**config.mk**
```make
export PLATFORM = asap7
export DESIGN_NAME = camera_param_shadow
export DESIGN_NICKNAME = d
export VERILOG_FILES = /design/src/rtl/camera_param_shadow.sv
export SDC_FILE = /design/constraint.sdc
export NUM_CORES = 2
export LEC_CHECK = 0
export BUFFER_PORTS_ARGS = -buffer_cell BUFx2_ASAP7_75t_R
export CORE_MARGIN = 3
export CORE_UTILIZATION = 62
export CORNER = TC
export CTS_CLUSTER_DIAMETER = 25
export DETAILED_ROUTE_END_ITERATION = 6
export PLACE_DENSITY = 0.95
export SKIP_CTS_REPAIR_TIMING = 1
export SLEW_MARGIN = 20
export SYNTH_ARGS = -nofsm -noshare
export SYNTH_HDL_FRONTEND = slang
export SYNTH_SLANG_ARGS = --single-unit
```
**constraint.sdc**
```tcl
# times in ps, capacitances in fF
create_clock -name clk -period 1240 [get_ports clk]
set_input_delay 0 -clock clk [delete_from_list [all_inputs] [get_ports clk]]
set_output_delay 0 -clock clk [all_outputs]
set_load 1 [all_outputs]
```
**src/rtl/camera_param_shadow.sv**
```systemverilog
// Camera/shading parameter shadow: waits for HPS PIO words to settle, then commits them atomically at a frame start.
// Optional macro CAMERA_PARAM_SHADOW_COMMIT_COUNT_EN adds a 16-bit wrapping commit_count output.
module camera_param_shadow #(
  parameter int NUM_WORDS     = 17,
  parameter int STABLE_CYCLES = 16
) (
  input  logic                      clk,
  input  logic                      reset,
  input  logic [NUM_WORDS*32-1:0]   param_in,
  input  logic                      frame_start,
  input  logic                      freeze,
  output logic [NUM_WORDS*32-1:0]   active_params,
  output logic                      params_updated,
  output logic                      pending,
  output logic                      settling
`ifdef CAMERA_PARAM_SHADOW_COMMIT_COUNT_EN
  ,
  output logic [15:0]               commit_count
`endif
);

  localparam int W = NUM_WORDS * 32;
  localparam logic [7:0] CNT_LAST = 8'(STABLE_CYCLES - 1);

  localparam logic [1:0] ST_IDLE     = 2'd0;
  localparam logic [1:0] ST_SETTLING = 2'd1;
  localparam logic [1:0] ST_PENDING  = 2'd2;

  logic [W-1:0] s_q, s_d;
  logic [W-1:0] active_q, active_d;
  logic [7:0]   cnt_q, cnt_d;
  logic [1:0]   state_q, state_d;
  logic         updated_q, updated_d;
  logic         pending_q, pending_d;
  logic         settling_q, settling_d;
  logic         diff;
  logic         commit;

  always_comb begin
    s_d        = param_in;
    active_d   = active_q;
    cnt_d      = cnt_q;
    state_d    = state_q;
    updated_d  = 1'b0;
    commit     = 1'b0;
    diff       = (param_in != s_q);

    case (state_q)
      ST_IDLE: begin
        if (diff) begin
          state_d = ST_SETTLING;
          cnt_d   = 8'd0;
        end
      end
      ST_SETTLING: begin
        if (diff) begin
          cnt_d = 8'd0;
        end else if (cnt_q == CNT_LAST) begin
          // A set that merely reverts to the live values has nothing to commit.
          state_d = (s_q != active_q) ? ST_PENDING : ST_IDLE;
        end else begin
          cnt_d = cnt_q + 8'd1;
        end
      end
      ST_PENDING: begin
        // A fresh write wins over a coincident frame_start so a half-updated set is never taken.
        if (diff) begin
          state_d = ST_SETTLING;
          cnt_d   = 8'd0;
        end else if (frame_start && !freeze) begin
          commit    = 1'b1;
          active_d  = s_q;
          updated_d = 1'b1;
          state_d   = ST_IDLE;
        end
      end
      default: begin
        state_d = ST_IDLE;
        cnt_d   = 8'd0;
      end
    endcase

    pending_d  = (state_d == ST_PENDING);
    settling_d = (state_d == ST_SETTLING);
  end

  always_ff @(posedge clk) begin
    if (reset) begin
      s_q        <= '0;
      active_q   <= '0;
      cnt_q      <= 8'd0;
      state_q    <= ST_IDLE;
      updated_q  <= 1'b0;
      pending_q  <= 1'b0;
      settling_q <= 1'b0;
    end else begin
      s_q        <= s_d;
      active_q   <= active_d;
      cnt_q      <= cnt_d;
      state_q    <= state_d;
      updated_q  <= updated_d;
      pending_q  <= pending_d;
      settling_q <= settling_d;
    end
  end

  assign active_params  = active_q;
  assign params_updated = updated_q;
  assign pending        = pending_q;
  assign settling       = settling_q;

`ifdef CAMERA_PARAM_SHADOW_COMMIT_COUNT_EN
  logic [15:0] commit_count_q, commit_count_d;

  always_comb begin
    commit_count_d = commit_count_q;
    if (commit) begin
      commit_count_d = commit_count_q + 16'd1;
    end
  end

  always_ff @(posedge clk) begin
    if (reset) begin
      commit_count_q <= 16'd0;
    end else begin
      commit_count_q <= commit_count_d;
    end
  end

  assign commit_count = commit_count_q;
`else
  logic unused_commit;
  assign unused_commit = commit;
`endif

endmodule

```
# Word level (Yosys, flattened, before mapping)
# Index checks and enable logic that the tools add are counted.
# Widths: inputs -> output; s select.
# totals
reg_bits	1101
input_bits	548
out_inout_bits	547
elab_cells	38
# classes
addsub	1
eq_ne	9
muxes	12
n_bitwise	2
reduce_logical	7
# op_table
operator	count
$ne 544x544->1	2
$mux 8	3
$pmux 8 s2	1
$mux 2	6
$add 8x1->8 const B	1
$eq 8x4->1 const B	1
$pmux 2 s3	1
$eq 2x1->1 const B	2
$eq 2x2->1 const B	2
$ne 3x3->1 const B	1
$reduce_and 3->1	1
$reduce_or 3->1	1
$logic_not 2->1	1
$ne 2x1->1 const B	1
$not 1->1	2
$reduce_and 2->1	1
$reduce_or 2->1	1
$logic_and 1x1->1	1
$logic_not 1->1	1
$mux 1	1

# Depth between registers and ports, before layout
# depth
depth_word	6
mapped_depth	13
ltp_nobuf	9

# Worst setup path before layout
# No wires, ideal clock.
# synth_path
kind	register -> register
startpoint	reg s_q[319]
endpoint	reg active_q[196] (netlist: active_params[196])
setup_ps	18.0
arrival_time_ps	487.0
t_required_ps	1222.0
path_slack_ps	735.1
stages_incl_launch_ff	14
path_buffers	4
synth_period_minus_slack_ps	504.9
path_cell_list	DFFHQNx1 > XNOR2x2 > OR4x1 > OR5x1 > OR5x1 > OR5x1 > OR5x1 > OR3x1 > BUFx6f > BUFx12f > BUFx12f > BUFx12f > NOR2x1 > OA21x2
# synth_between
elab_chain_len	3
# synth_rtl
item	line	rtl
from (decl)	29	logic [W-1:0] s_q, s_d;
from (signal assigned)	89	s_q <= '0;
from (signal assigned)	97	s_q <= s_d;
$ne 544x544->1	46	diff = (param_in != s_q);
$not 1->1 (no source line)	--	
$reduce_and 3->1 (no source line)	--	
to (signal assigned)	98	active_q <= active_d;
to (decl)	30	logic [W-1:0] active_q, active_d;
# Every way passes these cells.
# A chain may end at the register's enable or synchronous reset.

# Worst setup path after layout
# layout_path
startpoint	reg s_q[357]
endpoint	reg active_q[181] (netlist: active_params[181])
# Same word-level chain as after synthesis.

==> summary.txt <==
Timing
  – Final Slew Violations: 0
  – Fin. Hold Viols: 552
  – Hold slack: -96.6 ps
  – Max-slew headroom: 0.0382
  – Setup TNS: 0 ps
  – Unrepaired setup endpoints after global routing: no
  – Final Cycle Share: 0.703
  – Worst-Margin Slew: 308 ps
  – Layout Skew: 18.0 ps
  – Final setup viols: 0
  – Fmax: 1.15 GHz
  – Fin crit period: 871 ps

Route
  – DRC violations left: 0
  – Total wire length: 37300 um
  – Via count: 68900
  – M2 WL: 8530 um
  – Drt initial violations: 1915
  – DR vias/cell: 8.24
  – DR WL M3: 15600 um
  – Final antenna-violating net count: 0
  – Max layer used: M7
  – WL per Instance: 4.47 um
  – TritonRoute pass-1 iters: 6
  – Routed wl M4: 8630 um

Clock tree
  – Clock root buffer: BUFx8
  – Clk slew on worst S/H paths: 21 ps
  – Clock sink total: 1099
  – Worst-skew pair later-pin latency: 124 ps
  – CTS HTree Levels: 2
  – CTS Buf Count: 58
  – Clock Tree Buf Depth: 3
  – CTS tree: done

Finish
  – Area Overhead vs Synth: 24.9%
  – Ant diodes: 0
  – Final Cell Area: 980 um^2
  – Nets: 8535
  – Share of cells above drive strength 1: 0.646
  – Fillers: 4798

Logic synthesis
  – Post-Syn Instances: 5653
  – Sequential fraction of the synthesis area: 0.408
  – Mapped Avg Cell Area: 0.139 um^2
  – Mapped cell area: 785 um^2
  – Top cells by count, synth: AND2x2 (1146), DFFHQNx1 (1099), INVx1 (620)
  – Prevailing post-synth register cell: DFFHQNx1
  – Syn Nets: 6201
  – Cell taking the most area after synthesis: DFFHQNx1
  – Most numerous cell in the Yosys netlist: AND2x2
  – Post-synth cell types: 29
  – Synth Register Bits: 1099
  – Synth Warn #: 1
  – Post-synthesis async set-or-reset flop share: 0
  – Synth top area share: 0.408
  – Synth area leaders: DFFHQNx1 (41%), AND2x2 (13%), XOR2x2 (9.6%)

Setup path
  – FF-to-FF End: active_params[181]
  – CP Cell Sequence: XNOR2x2 -> OR4x1 -> OR5x1 -> OR4x1 -> OR4x1 -> OR5x1 -> OR3x2 -> BUFx3 -> BUFx10 -> BUFx24 -> AND2x2 -> OA21x2
  – Req. time, crit path: 1347 ps
  – R2R depth: 12
  – CP Data Arrival Time: 979 ps
  – CP Class: flop to flop
  – Startpoint Class: flop
  – CP max stage delay: 100 ps
  – R2r setup slk: 369 ps
  – Max FO, Critical Path: 94
  – Crit path capture type: flop
  – Worst r2r src: s_q[357]
  – CP dominant cell by count: OR4x1
  – CP max-delay cell: OR3x2

Worst hold path
  – Hold_sp: param_in[154]
  – Hold crit path type: input pin to flop
  – WHS Path Cells: 2
  – Hold EP: s_q[154]

Placement
  – Gpl congestion: 0.722
  – Detailed Place HPWL: 29500 um
  – PortBufs: 1094
  – Dpl cell area: 849 um^2

Power
  – Worst vdd ir: 1820 uV
  – Comb pwr share: 0.155
  – Clock share of power: 0.352
  – PwrDens: 2300 nW/um^2
  – Sw frac: 0.262
  – Sequential share of power: 0.492
  – Int Pwr: 1.66 mW
  – Total power: 2.25 mW
  – Sw Pwr: 591 uW
  – Lkg Pwr: 959 nW

Global route
  – First-pass GRT wire length: 42500 um
  – GRT overflow: 0
  – Vias in the first global route: 48900
  – Overall routing resource usage: 0.224
  – Largest net degree at the start of global routing: 179

Floorplan
  – Die height: 41.6 um
  – I/O pin total: 1095
  – Die width: 41.6 um
  – Starting Density: 0.629
  – Die ar.: 1730 um^2
  – Core Region: 1250 um^2
  – Row cnt: 130

Flow run
  – Max_cap viols: 0

Outcome
  – Status: finished, violations left
  – Failing checks: negative hold slack
worst max-delay path, delay by kind of cell, from the launching register on:
| kind | cells | cell delay (ps) |
|---|---|---|
| and+or+nand+nor | 7 | 396 |
| DFF | 1 | 94 |
| xor gates and xnor gates | 1 | 51 |
| buffers and inverters | 3 | 195 |
| AOI/OAI and AO/OA | 1 | 25 |
kinds of logic after synthesis:
logic type,after synthesis,share of synthesized area
DFF,1099,0.408
and+or+nand+nor,2036,0.235
buffers and inverters,864,0.0693
AOI/OAI and AO/OA,795,0.112
xor gates and xnor gates,859,0.176
per-stage QoR:
step                setup slack (ps)  std cells  utilization
global placement                 483       6848        0.681
floorplan                        735       5653            -
finish                           369       8356        0.786
CTS                              460       6951        0.701
global route                     392       8356        0.786
detailed placement               474       6848        0.681
worst max path at each step:
stage | slack [ps] | start | to
after floorplan | 735 | s_q[319] | active_params[196]
after global placement | 483 | s_q[357] | active_params[173]
after detailed placement | 474 | s_q[357] | active_params[182]
after CTS | 460 | s_q[357] | active_params[173]
after global routing | 392 | s_q[357] | active_params[189]
final | 369 | s_q[357] | active_params[181]
state kept, by name (all words and copies together) (netlist names):
name	cells
state_q	2
cnt_q	8
s_q	544
params_updated	1
active_params	544
cell usage in the layout, fill, tap and decap left out, types with 2 or more instances in the layout:
cell type and count:
DFFHQNx1 1099, BUFx10 14, OAI22x1 76, AND4x1 11, BUFx4f 9, AOI21x1 8
BUFx24 14, OR5x1 93, INVx3 8, OA21x2 549, BUFx8 5, OR2x2 5
INVx1 619, AO221x1 41, AO22x1 60, OR4x1 222, AO21x1 53, XNOR2x2 390
NOR2x1 545, BUFx6f 7, BUFx2 2499, BUFx16f 53, INVx8 2, OA22x2 6
AND2x2 1146, OR3x1 5, NOR3x1 2, NAND2x1 4, BUFx3 7, XOR2x2 469
power groups by stage:
stage          registers (mW)  logic, mW  clock network [mW]
2_1_floorplan            1.13      0.165                   0
3_3_place_gp             1.14      0.251                   0
3_5_place_dp             1.14      0.252                   0
4_1_cts                  1.11      0.254               0.770
5_1_grt                  1.11      0.350               0.802
6_report                 1.11      0.350               0.793
per-layer routing:
metal / track usage / vias to the layer above
M5: 0.154 / 164
M7: 0 / -
M4: 0.220 / 1728
M2: 0.369 / 35900
M6: 0.00937 / 22
M1: - / 22600
M3: 0.380 / 8444
cell type report:
class | instances | area (um^2) | area share
repair buffers | 2518 | 188 | 0.192
well taps | 326 | 9.51 | 0.00970
inverters | 620 | 27.2 | 0.0277
multi-input cells | 3690 | 410 | 0.418
clock buffers | 90 | 23.2 | 0.0237
flip-flops and latches | 1099 | 320 | 0.327
clock inverters | 13 | 1.47 | 0.00150
No activity file was read; power rests on OpenSTA's default activity.
